**src/rtl/usb_rx_decoder_pkg.sv**
```systemverilog
// USB full-speed receive decoder shared types.
// Line levels, receiver states and default timing.
package usb_rx_decoder_pkg;

  localparam logic LINE_J = 1'b1;
  localparam logic LINE_K = 1'b0;

  localparam int CLKS_PER_BIT_DEF = 4;

  typedef enum logic [1:0] {
    IDLE,
    SYNC,
    DATA,
    EOP
  } rx_state_t;

endpackage

```
**src/rtl/usb_dpll.sv**
```systemverilog
// Digital clock recovery for the USB receive path.
// Edges resync the phase; strobe marks the bit centre.
module usb_dpll #(
  parameter int CLKS_PER_BIT = 4
) (
  input  logic clk,
  input  logic rst_n,
  input  logic d,
  input  logic se0,
  output logic strobe
);

  localparam int PW = $clog2(CLKS_PER_BIT);

  logic [PW-1:0] phase_q;
  logic [PW-1:0] phase;
  logic          d_q;
  logic          edge_det;

  // An edge forces phase 0 this cycle, so it also masks a strobe.
  always_comb begin
    edge_det = (d != d_q) && !se0;
    phase    = edge_det ? '0 : phase_q;
    strobe   = (phase == PW'(CLKS_PER_BIT / 2));
  end

  // Phase counter and previous line level.
  always_ff @(posedge clk) begin
    if (!rst_n) begin
      phase_q <= '0;
      d_q     <= 1'b1;
    end else begin
      d_q <= d;
      if (phase == PW'(CLKS_PER_BIT - 1))
        phase_q <= '0;
      else
        phase_q <= phase + PW'(1);
    end
  end

endmodule

```
**src/rtl/usb_rx_decoder.sv**
```systemverilog
// USB receive decoder: NRZI, SYNC, unstuffing, EOP.
// Emits a strobed bit stream with framing and errors.
module usb_rx_decoder
  import usb_rx_decoder_pkg::*;
#(
  parameter int CLKS_PER_BIT   = CLKS_PER_BIT_DEF,
  parameter int STUFF_LEN      = 6,
  parameter int SYNC_MIN_ZEROS = 3
) (
  input  logic clk,
  input  logic rst_n,
  input  logic en,
  input  logic d,
  input  logic se0,
  output logic rx_valid,
  output logic rx_data,
  output logic rx_active,
  output logic eop,
  output logic rx_error
);

  localparam int OW = $clog2(STUFF_LEN + 1);
  localparam int ZW = $clog2(SYNC_MIN_ZEROS + 1);

  rx_state_t state_q, state_d;
  logic          level_q, level_d;
  logic          d_q;
  logic [OW-1:0] ones_q, ones_d;
  logic [ZW-1:0] zeros_q, zeros_d;
  logic          valid_d, data_d, active_d;
  logic          eop_d, err_d;
  logic          strobe;
  logic          bit_dec;
  logic          k_edge;
  logic          ones_full;

  usb_dpll #(
    .CLKS_PER_BIT(CLKS_PER_BIT)
  ) u_dpll (
    .clk   (clk),
    .rst_n (rst_n),
    .d     (d),
    .se0   (se0),
    .strobe(strobe)
  );

  // Next state, counters and output values.
  always_comb begin
    state_d   = state_q;
    level_d   = level_q;
    ones_d    = ones_q;
    zeros_d   = zeros_q;
    valid_d   = 1'b0;
    data_d    = 1'b0;
    active_d  = rx_active;
    eop_d     = 1'b0;
    err_d     = 1'b0;
    bit_dec   = (d == level_q);
    k_edge    = (d != d_q) && !se0 && (d == LINE_K);
    ones_full = (ones_q == OW'(STUFF_LEN));
    if (strobe)
      level_d = d;
    if (!en) begin
      state_d  = IDLE;
      ones_d   = '0;
      zeros_d  = '0;
      active_d = 1'b0;
    end else begin
      unique case (state_q)
        IDLE: begin
          active_d = 1'b0;
          if (k_edge) begin
            state_d = SYNC;
            zeros_d = '0;
          end
        end
        SYNC: begin
          active_d = 1'b0;
          if (strobe) begin
            if (se0) begin
              state_d = IDLE;
            end else if (!bit_dec) begin
              if (zeros_q != ZW'(SYNC_MIN_ZEROS))
                zeros_d = zeros_q + ZW'(1);
            end else if (zeros_q >= ZW'(SYNC_MIN_ZEROS)) begin
              state_d = DATA;
              ones_d  = '0;
            end else begin
              state_d = IDLE;
            end
          end
        end
        DATA: begin
          if (strobe) begin
            if (se0) begin
              state_d = EOP;
            end else if (bit_dec && ones_full) begin
              err_d    = 1'b1;
              active_d = 1'b0;
              state_d  = IDLE;
            end else if (bit_dec) begin
              ones_d   = ones_q + OW'(1);
              valid_d  = 1'b1;
              data_d   = 1'b1;
              active_d = 1'b1;
            end else if (ones_full) begin
              ones_d = '0;
            end else begin
              ones_d   = '0;
              valid_d  = 1'b1;
              active_d = 1'b1;
            end
          end
        end
        EOP: begin
          if (strobe && !se0) begin
            state_d  = IDLE;
            active_d = 1'b0;
            if (d == LINE_J)
              eop_d = 1'b1;
            else
              err_d = 1'b1;
          end
        end
        default: state_d = IDLE;
      endcase
    end
  end

  // State, counters and registered outputs.
  always_ff @(posedge clk) begin
    if (!rst_n) begin
      state_q   <= IDLE;
      level_q   <= LINE_J;
      d_q       <= LINE_J;
      ones_q    <= '0;
      zeros_q   <= '0;
      rx_valid  <= 1'b0;
      rx_data   <= 1'b0;
      rx_active <= 1'b0;
      eop       <= 1'b0;
      rx_error  <= 1'b0;
    end else begin
      state_q   <= state_d;
      level_q   <= level_d;
      d_q       <= d;
      ones_q    <= ones_d;
      zeros_q   <= zeros_d;
      rx_valid  <= valid_d;
      rx_data   <= data_d;
      rx_active <= active_d;
      eop       <= eop_d;
      rx_error  <= err_d;
    end
  end

endmodule

```
**config.mk**
```make
export PLATFORM = ihp-sg13g2
export DESIGN_NAME = usb_rx_decoder
export DESIGN_NICKNAME = d
export VERILOG_FILES = /design/src/rtl/usb_rx_decoder_pkg.sv /design/src/rtl/usb_dpll.sv /design/src/rtl/usb_rx_decoder.sv
export SDC_FILE = /design/constraint.sdc
export NUM_CORES = 1
export LEC_CHECK = 0
export BUFFER_PORTS_ARGS = -buffer_cell sg13g2_buf_2
export CAP_MARGIN = 20
export CORE_AREA = 18 18 81 84
export CTS_CLUSTER_DIAMETER = 50
export CTS_CLUSTER_SIZE = 7
export DETAILED_ROUTE_END_ITERATION = 16
export DIE_AREA = 0 0 99 102
export RECOVER_POWER = 50
export REMOVE_ABC_BUFFERS = 1
export SYNTH_ARGS = -nofsm -noshare
export SYNTH_HDL_FRONTEND = slang
export SYNTH_SLANG_ARGS = --single-unit
```
**constraint.sdc**
```tcl
create_clock -name clk -period 1.4 [get_ports clk]
set_input_delay 0.07 -clock clk [delete_from_list [all_inputs] [get_ports clk]]
set_output_delay 0.07 -clock clk [all_outputs]
set_load 0.01 [all_outputs]
```
# After elaboration in Yosys (flattened, before gate mapping)
# Cells that the tools add are included.
op_classes:
  muxes: 43
  order_cmp: 1
  bitwise: 5
  n_eq_ne: 23
  n_reduce_logical: 17
  addsub: 3
ops:
  columns: ["op", "count"]
  rows:
  - ["$mux 2", 15]
  - ["$mux 3", 8]
  - ["$ne 2x2->1 const B", 12]
  - ["$mux 1", 15]
  - ["$reduce_and 6->1", 2]
  - ["$eq 2x2->1 const B", 4]
  - ["$pmux 2 s4", 1]
  - ["$reduce_and 4->1", 2]
  - ["$reduce_and 8->1", 1]
  - ["$ne 3x3->1 const B", 2]
  - ["$pmux 3 s2", 1]
  - ["$reduce_or 6->1", 1]
  - ["$not 1->1", 5]
  - ["$add 2x1->2 const B", 2]
  - ["$logic_and 1x1->1", 4]
  - ["$ne 4x4->1 const B", 1]
  - ["$pmux 2 s2", 1]
  - ["$reduce_bool 2->1", 2]
  - ["$reduce_or 2->1", 2]
  - ["$add 3x1->3 const B", 1]
  - ["$eq 3x3->1 const B", 1]
  - ["$pmux 1 s3", 1]
  - ["$eq 2x1->1 const B", 1]
  - ["$ge 2x2->1 const B", 1]
  - ["6 further kinds", 6]
word_totals:
  ff_bits: 16
  inputBits: 5

# Logic depth before layout (Yosys ltp)
# Gate-level depths: netlist (run 1).
depth:
  ltp_word: 7
  depth_mapped: 7

# Cells and area by module
# From an unflattened synthesis (run 1), not the netlist that was laid out.
hier_totals:
  hier_cells: 109
  area_unflattened_um2: 1707.3
by_module_without_submodules:
  columns: ["module", "area_each_um2", "instances", "cells_each", "seq_area_each_um2"]
  rows:
  - ["usb_rx_decoder", 1446.0, 1, 94, 685.8]
  - ["usb_dpll", 261.3, 1, 15, 147.0]

# Worst setup path before layout (run 1)
# Ideal clock, no wire load.
synth_timing:
  path_type: "reg2reg"
  startpoint: "register ones_q[0]"
  endpoint: "register state_q[0]"
  stages_incl_launch_ff: 7
  arrival_ps: 830
  period_less_slack_ps: 968
  required_time_ps: 1262
  setup_ps: 138
  slack_ps: 432
  cell_sequence: "dfrbpq_1 -> nand3b_1 -> buf_1 -> a22oi_1 -> nor2_1 -> or3_1 -> a221oi_1"
synth_between:
  elab_chain_cells: 4
synth_rtl:
  columns: ["element", "line_no", "source"]
  rows:
  - ["start: declaration", "usb_rx_decoder.sv:28", "logic [OW-1:0] ones_q, ones_d;"]
  - ["start signal: assignment", "usb_rx_decoder.sv:147", "ones_q <= ones_d;"]
  - ["$eq 3x3->1", "usb_rx_decoder.sv:60", "ones_full = (ones_q == OW'(STUFF_LEN));"]
  - ["$logic_and 1x1->1", "usb_rx_decoder.sv:97", "end else if (bit_dec && ones_full) begin"]
  - ["$ne 3x3->1 (no source line)", null, null]
  - ["$reduce_and 6->1 (no source line)", null, null]
  - ["end signal: assignment", "usb_rx_decoder.sv:144", "state_q <= state_d;"]
  - ["end: declaration", "usb_rx_decoder.sv:25", "rx_state_t state_q, state_d;"]
# Every way passes these cells.
# A chain may end at the register's enable or synchronous reset.

# Worst setup path in the final report (run 1)
layout_timing:
  startpoint: "register state_q[0]"
  endpoint: "register ones_q[2]"
layout_between:
  elab_chain_cells: 3
layout_rtl:
  columns: ["element", "line_no", "source"]
  rows:
  - ["$eq 2x2->1 / $eq 2x1->1 (equally long branches)", "usb_rx_decoder.sv:69", "unique case (state_q)"]
  - ["$ne 2x2->1 (no source line) / $reduce_bool 2->1 (equally long branches)", null, null]
  - ["$reduce_and 8->1 (no source line)", null, null]
# Parallel ways exist; a longest one is shown, timed or not.

==> flow_metrics.tcl, run 1 <==
set metrics [dict create \
    p_per_area_nw_per_um2 455 \
    ctsResizeCount 0 \
    outcome "finished, final reports clean" \
    multi_input_area_um2 791 \
    rsz0062_at_grt "false" \
    syn2layout_area_growth_pct 10.3 \
    cts_tree "built" \
    grt_max_degree 9 \
    core-area_um2 4010 \
    fin_crit_ns 1.16 \
    die_w_um 99 \
    maxCapViolations 0 \
    crit_arrival_ns 1.21 \
    cts-root-buf "buf_2" \
    io_pins 10 \
    wl_metal3_mm 1.14 \
    drt-wirelength-per-cell_um 20.3 \
    ys_types 28 \
    synth_area_per_cell_um2 15.3 \
    routed-via-count 780 \
    worstPathRequired_ns 1.45 \
    hpwlAfterDp_mm 2.15 \
    antenna_found_initial 0 \
    hold_class "primary input to flop" \
    crit_fanout 8 \
    start_util 0.420 \
    num-fill-cells 256 \
    grt_overflow 0 \
    syn_area_um2 1690 \
    min_period_over_period 0.828 \
    grt_usage 0.0439 \
    nWellTaps 0 \
    max_slew_margin 0.898 \
    diodes 0 \
    fmax_ghz 0.863 \
    drive_gt1_frac 0.0657 \
    top_layer "Metal4" \
    pre_cts_ws_ns 0.263 \
    ant_nets 0 \
    die_area_um2 10100 \
    critPathLaunchType "flop" \
    setup_tns_ns 0 \
    path_clk_slew_ns 0.05 \
    ir_worst_vdd_uv 1410 \
    synthFlopType "dfrbpq_1" \
    viasPerCell 5.69 \
    port_buffers 9 \
    htreeDepth 2 \
    synth-seq-cells 16 \
    post-cts-setup-buffer-count 0 \
    ys_seq_area_frac 0.465 \
    die_height_um 102 \
    drcViolationCount 0 \
    gp_congestion 0.451 \
    synthCells 110 \
    drtPass1Iterations 4 \
    cts_buffers 5 \
    worstMarginPinSlew_ns 0.257 \
    fin_nets 144 \
    final_hold_viol_count 0 \
    finalSetupViolations 0 \
    worst_slack_ns 0.241 \
    drt-metal2-wl_mm 1.48 \
    hold_buffers 0 \
    cts.sinks 16 \
    clock_skew_ns 0.00703 \
    grt_pass1_wl_mm 4.71 \
    routed_wl_mm 2.79 \
    clockBufferDepth 2 \
    grt_pass1_vias 794 \
    drv_slew 0 \
    yosys_warnings 1 \
    seq_area_um2 784 \
    rows 17 \
    end_kind "flop" \
    clock_latency_ns 0.18 \
    wl_metal4_um 165 \
    drv_fanout 0 \
    path_class "flop to flop" \
    drtIter0Drc 54 \
    leakage_nw 136 \
]
-- per-layer routing --
layer | up-vias | GRT usage
Metal1 | 431 | -
Metal3 | 25 | 0.0613
Metal5 | - | 0
Metal2 | 324 | 0.120
Metal4 | 0 | 0
-- sequential cells by signal (all words and copies together), names as in the netlist --
register and flops:
ones_q 3, state_q 2, u_dpll.phase_q 2, zeros_q 2
eop 1, level_q 1, rx_active 1, rx_data 1
rx_error 1, rx_valid 1, u_dpll.d_q 1
-- synth_stat cells, types with 2 or more instances --
cell / instances / area (um^2)
a21oi_1: 9 / 81.6
dfrbpq_1: 16 / 784
xor2_1: 3 / 43.5
a22oi_1: 4 / 43.4
nand2_1: 9 / 65.3
nor2_1: 13 / 94.3
a21o_1: 3 / 38.1
inv_1: 7 / 38.1
a221oi_1: 3 / 43.5
nand3b_1: 2 / 25.4
nand3_1: 6 / 54.4
or3_1: 2 / 25.4
nor3_1: 3 / 27.2
nand4_1: 2 / 21.8
o21ai_1: 8 / 72.6
nor2b_1: 7 / 63.5
buf_4: 2 / 29.0
-- cells in the final DEF (no fill, tap or decap), types with 3 or more instances in the layout --
master and n:
nor2_1 13, dfrbpq_1 16, o21ai_1 8, xor2_1 3, a221oi_1 3, buf_1 8
nor3_1 3, tiehi 16, nand3_1 6, a21oi_1 9, buf_2 8, nand2_1 9
inv_1 7, a21o_1 3, nor2b_1 7, a22oi_1 4
-- per-stage QoR --
stage	power [W]	cell area (um^2)	util	hold slack, ns	std cells
6_report	0.000847	1860	0.464	0.0552	137
5_1_grt	0.000886	1860	0.464	0.0295	137
4_1_cts	0.000858	1880	0.468	0.0416	137
3_5_place_dp	0.000691	1830	0.457	0.249	132
3_3_place_gp	0.000689	1830	0.457	0.245	132
2_1_floorplan	0.000672	1730	-	0.139	121
-- worst max-delay path, stage by stage (launching register included) --
cell	delay [ns]
dfrbpq_1	0.25
buf_1	0.13
nor2b_1	0.14
nand2_1	0.18
nor2_2	0.11
nand4_1	0.14
a21oi_1	0.08
-- report_power, final --
group | switching, W | internal (W) | total [W]
combinational | 0.0000358 | 0.0000202 | 0.0000560
sequential | 0.00000566 | 0.000620 | 0.000626
clock | 0.0000943 | 0.0000705 | 0.000165
total | 0.000136 | 0.000711 | 0.000847
-- worst paths after layout --
path	from	endpoint	slack, ns	cells after the start
setup reg to reg	state_q[0]$_SDFFE_PN0P_	ones_q[2]$_SDFFE_PN0P_	0.24	6
hold / removal	en	rx_active$_SDFFE_PN0P_	0.06	2
hold reg to reg	u_dpll.phase_q[0]$_SDFF_PP0_	u_dpll.phase_q[0]$_SDFF_PP0_	0.32	1
setup / recovery	state_q[0]$_SDFFE_PN0P_	ones_q[2]$_SDFFE_PN0P_	0.24	6
-- cells by family (layout without fill, tap and decap cells) --
group,after synthesis,in the layout,synth area share
compound gates,27,27,0.166
xor+xnor,4,4,0.0344
buf+inv,11,23,0.0581
flops,16,16,0.465
other cells,1,16,0.00431
simple gates,51,51,0.272
-- area by class of cell --
| cell class | instances | share of cell area |
|---|---|---|
| Timing Repair Buffer | 11 | 0.0459 |
| Tie cell | 16 | 0.0624 |
| Clock buffer | 5 | 0.0244 |
| Sequential cell | 16 | 0.421 |
| Inverter | 7 | 0.0205 |
| Multi-Input combinational cell | 82 | 0.425 |
Power figures use the tool's default switching activity.
==> inputs of run 2 (changes only) <==
Settings changed: ABC_AREA set to 1.
Clock period 1.4 ns to 1.1 ns, I/O delays scaled along.
==> run 2 against run 1 <==
  * Register-to-register slack got worse by 0.15 ns
  * Via count up 16%
  * Combinational power rose to 2.5 times the previous value
  * Sequential power increased by 28%
  * Clock skew is 0.0027 ns higher
  * Clock power grew 33%
  * Flip-flop and latch count is the same
  * Clock-buffer cell count unchanged
  * Die area stayed put
  * Sequential share of layout area decreased by 4.4 points
  * Critical path type unchanged
  * Critical endpoint is now zeros_q[1]$_SDFFE_PN0P_
  * Highest routed layer unchanged
==> flow_metrics.tcl, run 2 <==
set metrics [dict create \
    outcome "finished, final reports clean" \
    wl_metal3_mm 1.18 \
    grt_pass1_vias 842 \
    drv_fanout 0 \
    yosys-top-cells-count "nand2_1 (27), inv_1 (18), dfrbpq_1 (16)" \
    p_per_area_nw_per_um2 560 \
    whs_path_depth 2 \
    rrSetupSlack_ns 0.09 \
    fin_hold_ws_ns 0.00993 \
    antenna_found_initial 0 \
    r2r-start "level_q$_SDFFE_PN1P_" \
    die_w_um 99 \
    hpwlAfterDp_mm 2.12 \
    min_period_over_period 0.918 \
    max_slew_margin 0.922 \
    hold_path_startpoint "rst_n" \
    ys_types 20 \
    cts-root-buf "buf_2" \
    largest-register "ones_q" \
    worstPathRequired_ns 1.17 \
    cts_buffers 5 \
    synth-seq-cells 16 \
    yosysTopAreaCellShare 0.456 \
    hold_class "primary input to flop" \
    crit_arrival_ns 1.08 \
    ys_seq_area_frac 0.456 \
    grt_overflow 0 \
    mostFrequentLayoutCells "nand2_1 (23), buf_1 (20), tiehi (16)" \
    yosysMostFrequentCell "nand2_1" \
    gp_congestion 0.436 \
    ir_worst_vdd_uv 2180 \
    fin_crit_ns 1.01 \
    clock_latency_ns 0.19 \
    clockBufferDepth 2 \
    wl_metal4_um 126 \
    core-area_um2 4010 \
    syn_area_um2 1720 \
    maxCapViolations 0 \
    nWellTaps 0 \
    path_clk_slew_ns 0.06 \
    worst_slack_ns 0.0902 \
    hold_end "u_dpll.d_q$_SDFF_PN1_" \
    drcViolationCount 0 \
    drive_gt1_frac 0.190 \
    final_hold_viol_count 0 \
    routed-via-count 905 \
    clock_skew_ns 0.00973 \
    final_common_cell "nand2_1" \
    ant_nets 0 \
    synthCells 130 \
    synth_area_leaders "dfrbpq_1 (46%), nand2_1 (11%), inv_1 (5.7%)" \
    fmax_ghz 0.990 \
    synthFlopType "dfrbpq_1" \
    diodes 0 \
    grt_pass1_wl_mm 4.56 \
    viasPerCell 5.20 \
    crit_fanout 4 \
    synth_area_per_cell_um2 13.2 \
    grt_usage 0.0421 \
    final_util 0.519 \
    pre_cts_ws_ns 0.0178 \
    routed_wl_mm 2.84 \
    die_height_um 102 \
    path_class "flop to flop" \
    synth_area_leader_cell "dfrbpq_1" \
    grt_max_degree 7 \
    drv_slew 0 \
    io_pins 10 \
    critPathLaunchType "flop" \
    port_buffers 9 \
    drtPass1Iterations 4 \
    htreeDepth 2 \
    num-fill-cells 248 \
    yosys_warnings 1 \
    fin_nets 181 \
    end_kind "flop" \
    start_util 0.429 \
    rows 17 \
    worstMarginPinSlew_ns 0.196 \
    largest_register_ffs 3 \
    reg2reg_depth 7 \
    r2r-end "zeros_q[1]$_SDFFE_PN0P_" \
    cp-startpoint "level_q$_SDFFE_PN1P_" \
    cts_tree "built" \
    rsz0062_at_grt "true" \
    cts.sinks 16 \
    finalSetupViolations 0 \
    drt-metal2-wl_mm 1.53 \
    syn2layout_area_growth_pct 21.0 \
    die_area_um2 10100 \
    leakage_nw 126 \
    drtIter0Drc 72 \
    drt-wirelength-per-cell_um 16.3 \
]
[run 2: how the worst max path moves through the flow]
stage	end	slack [ns]	depth (start not counted)
final	zeros_q[1]$_SDFFE_PN0P_	0.09	7
after global routing	ones_q[1]$_SDFFE_PN0P_	-0.04	7
after floorplan	ones_q[1]$_SDFFE_PN0P_	0.16	9
after CTS	ones_q[1]$_SDFFE_PN0P_	0.01	8
after global placement	ones_q[1]$_SDFFE_PN0P_	0.01	9
after detailed placement	ones_q[1]$_SDFFE_PN0P_	0.02	9
[run 2: cell families (layout without fill, tap and decap cells)]
family          Yosys count  in the layout  synth area share
simple gates             74             74             0.366
other cells               1             16           0.00422
xor+xnor                  1              1           0.00844
compound gates           18             18            0.0981
buf+inv                  20             49            0.0675
flops                    16             16             0.456
[run 2: through the flow]
step / setup TNS (ns) / area (um^2) / power [W] / instances
2_1_floorplan: 0 / 1830 / 0.000907 / 145
3_3_place_gp: 0 / 1920 / 0.000935 / 155
3_5_place_dp: 0 / 1920 / 0.000937 / 155
4_1_cts: 0 / 1990 / 0.00116 / 163
5_1_grt: -0.0881 / 2080 / 0.00122 / 174
6_report: 0 / 2080 / 0.00116 / 174
[run 2: metal layers]
layer,vias to the layer above,track usage,part of all wire
Metal1,495,-,-
Metal2,388,0.105,0.54
Metal3,22,0.0654,0.42
Metal4,0,0.00188,0.044
Metal5,-,0,0
[run 2: cell type report]
class,count,area (um^2),share of cell area
Timing Repair Buffer,24,181,0.0872
Tie cell,16,116,0.0558
Multi-Input combinational cell,93,831,0.399
Sequential cell,16,786,0.378
Inverter,20,122,0.0584
Clock buffer,5,45.4,0.0218
[run 2: worst max-delay path, cell delays in order, from the launching register on]
cell and delay (ns):
dfrbpq_1 0.20, xnor2_1 0.16, o21ai_1 0.13, nand3_1 0.11, nor2_2 0.11, nand2_2 0.06, nand2b_1 0.04, and2_1 0.09
[run 2: report_power, final]
group	internal, W	switching [W]
sequential	0.000796	0.00000671
combinational	0.0000508	0.0000916
clock	0.0000899	0.000130
total	0.000937	0.000228
[run 2: what timing repair did]
action	4_1_cts	5_1_grt
setup endpoints to repair	1	6
setup buffers	3	11
pin swaps	1	5
hold buffers	0	0
gates resized for setup	1	8
==> inputs of run 3 (changes only) <==
Settings changed: CELL_PAD_IN_SITES_DETAIL_PLACEMENT set to 0, CELL_PAD_IN_SITES_GLOBAL_PLACEMENT set to 2, CORE_AREA 18 18 81 84 to 18 18 92 88, DIE_AREA 0 0 99 102 to 0 0 110 106, PLACE_DENSITY_LB_ADDON set to 0.1.
==> run 3 against run 2 <==
  * Non-clock buffer count is 1 lower
  * Clock skew is 0.0070 ns lower
  * Global-route usage is 0.25 points lower
  * Via count is 3.6% lower
  * Largest power group unchanged
  * Highest routed layer unchanged
==> flow_metrics.tcl, run 3 (synthesized netlist as in run 2, its figures left out) <==
set metrics [dict create \
    cp_slowest_cell "dfrbpq_2" \
    critPathTopFamily "simple AND/OR/NAND/NOR gates" \
    die_area_um2 11700 \
    crit_buf_inv 0 \
    io_pins 10 \
    rows 18 \
    rrSetupSlack_ns 0.07 \
    crit_arrival_ns 1.10 \
    grt_pass1_vias 876 \
    die_height_um 106 \
    antenna_found_initial 0 \
    viasPerCell 5.04 \
    drtIter0Drc 91 \
    drv_slew 0 \
    final_common_cell "nand2_1" \
    drt-wirelength-per-cell_um 16.7 \
    grt_usage 0.0397 \
    clock_skew_ns 0.00277 \
    cts_tree "built" \
    end_kind "flop" \
    cts-root-buf "buf_4" \
    drcViolationCount 0 \
    cts_buffers 5 \
    final_util 0.427 \
    ant_nets 0 \
    final_hold_viol_count 0 \
    gp_congestion 0.463 \
    whs_path_depth 2 \
    start_util 0.344 \
    cp.depth 7 \
    path_class "flop to flop" \
    mostFrequentLayoutCells "nand2_1 (22), buf_1 (20), tiehi (16)" \
    ir_worst_vdd_uv 19500 \
    fin_hold_ws_ns 0.0117 \
    drtPass1Iterations 4 \
    outcome "finished, final reports clean" \
    cts.sinks 16 \
    hold_buffers 0 \
    nWellTaps 0 \
    fin_nets 180 \
    drv_fanout 0 \
    htreeDepth 2 \
    path_clk_slew_ns 0.04 \
    fin_crit_ns 1.03 \
    fmax_ghz 0.972 \
    maxCapViolations 0 \
    grt_max_degree 7 \
    core-area_um2 5000 \
    die_w_um 110 \
    clockBufferDepth 2 \
    rsz0062_at_grt "true" \
    power.total_w 0.00125 \
    drive_gt1_frac 0.225 \
    leakage_nw 183 \
    slowest_delay_ns 0.19 \
    crit_fanout 4 \
    diodes 0 \
    port_buffers 9 \
    min_period_over_period 0.935 \
    pre_cts_ws_ns 0.0567 \
    grt_pass1_wl_mm 4.87 \
    finalSetupViolations 0 \
    grt_overflow 0 \
    routed_wl_mm 2.89 \
    num-fill-cells 334 \
    hold_class "primary input to flop" \
    worst_slack_ns 0.0714 \
    max_slew_margin 0.908 \
    largest_register_ffs 3 \
    largest-register "ones_q" \
    syn2layout_area_growth_pct 23.9 \
    clock_latency_ns 0.18 \
    worstPathRequired_ns 1.17 \
    routed-via-count 872 \
    critPathLaunchType "flop" \
    worstMarginPinSlew_ns 0.230 \
    reg2reg_depth 7 \
    hpwlAfterDp_mm 2.29 \
    p_per_area_nw_per_um2 587 \
    crit_chain "xnor2_1, o21ai_1, nand3_1, nor2_2, nand2_2, nand2b_1, and2_1" \
]
==> run 3: cell count changes in the layout (fill, tap and decap cells not counted), sizes merged <==
cell,change
buf,-1
==> run 3: per-layer routing <==
metal	vias up	routed length, um	share of wire	global-route usage
Metal2	371	1540	0.53	0.102
Metal1	492	-	-	-
Metal3	9	1310	0.45	0.0630
Metal4	0	33	0.011	0
Metal5	-	0	0	0
==> run 3: power by group <==
part           switching, W  internal [W]
logic             0.0000945     0.0000500
clock network      0.000132      0.000166
registers        0.00000705      0.000800
total              0.000234       0.00102
==> run 3: final cells by class <==
cell class / count / area (um^2) / share of cell area
Clock buffer: 5 / 72.6 / 0.0340
Inverter: 20 / 123 / 0.0579
Multi-Input combinational cell: 93 / 860 / 0.403
Sequential cell: 16 / 787 / 0.369
Tie cell: 16 / 116 / 0.0545
Timing Repair Buffer: 23 / 172 / 0.0809
==> run 3: stage by stage <==
step / instances / area, um^2 / setup TNS (ns)
final: 173 / 2130 / 0
after global routing: 173 / 2130 / -0.197
after CTS: 166 / 2030 / 0
after detailed placement: 161 / 1960 / 0
after global placement: 161 / 1960 / 0
after floorplan: 145 / 1830 / 0
==> run 3: worst reg2reg max path, stage by stage (launching register included) <==
cell	delay, ns
dfrbpq_2	0.19
xnor2_1	0.18
o21ai_1	0.14
nand3_1	0.12
nor2_2	0.11
nand2_2	0.06
nand2b_1	0.04
and2_1	0.08
==> run 3: worst paths after layout <==
kind / startpoint / to
worst max-delay path: level_q$_SDFFE_PN1P_ / zeros_q[1]$_SDFFE_PN0P_
worst min-delay path: rst_n / u_dpll.d_q$_SDFF_PN1_
worst max register to register: level_q$_SDFFE_PN1P_ / zeros_q[1]$_SDFFE_PN0P_
worst min register to register: rx_active$_SDFFE_PN0P_ / rx_active$_SDFFE_PN0P_
==> run 3: what timing repair did <==
item                       CTS  global route
gates resized for setup      0            16
setup endpoints to repair    0             6
setup buffers                0             7
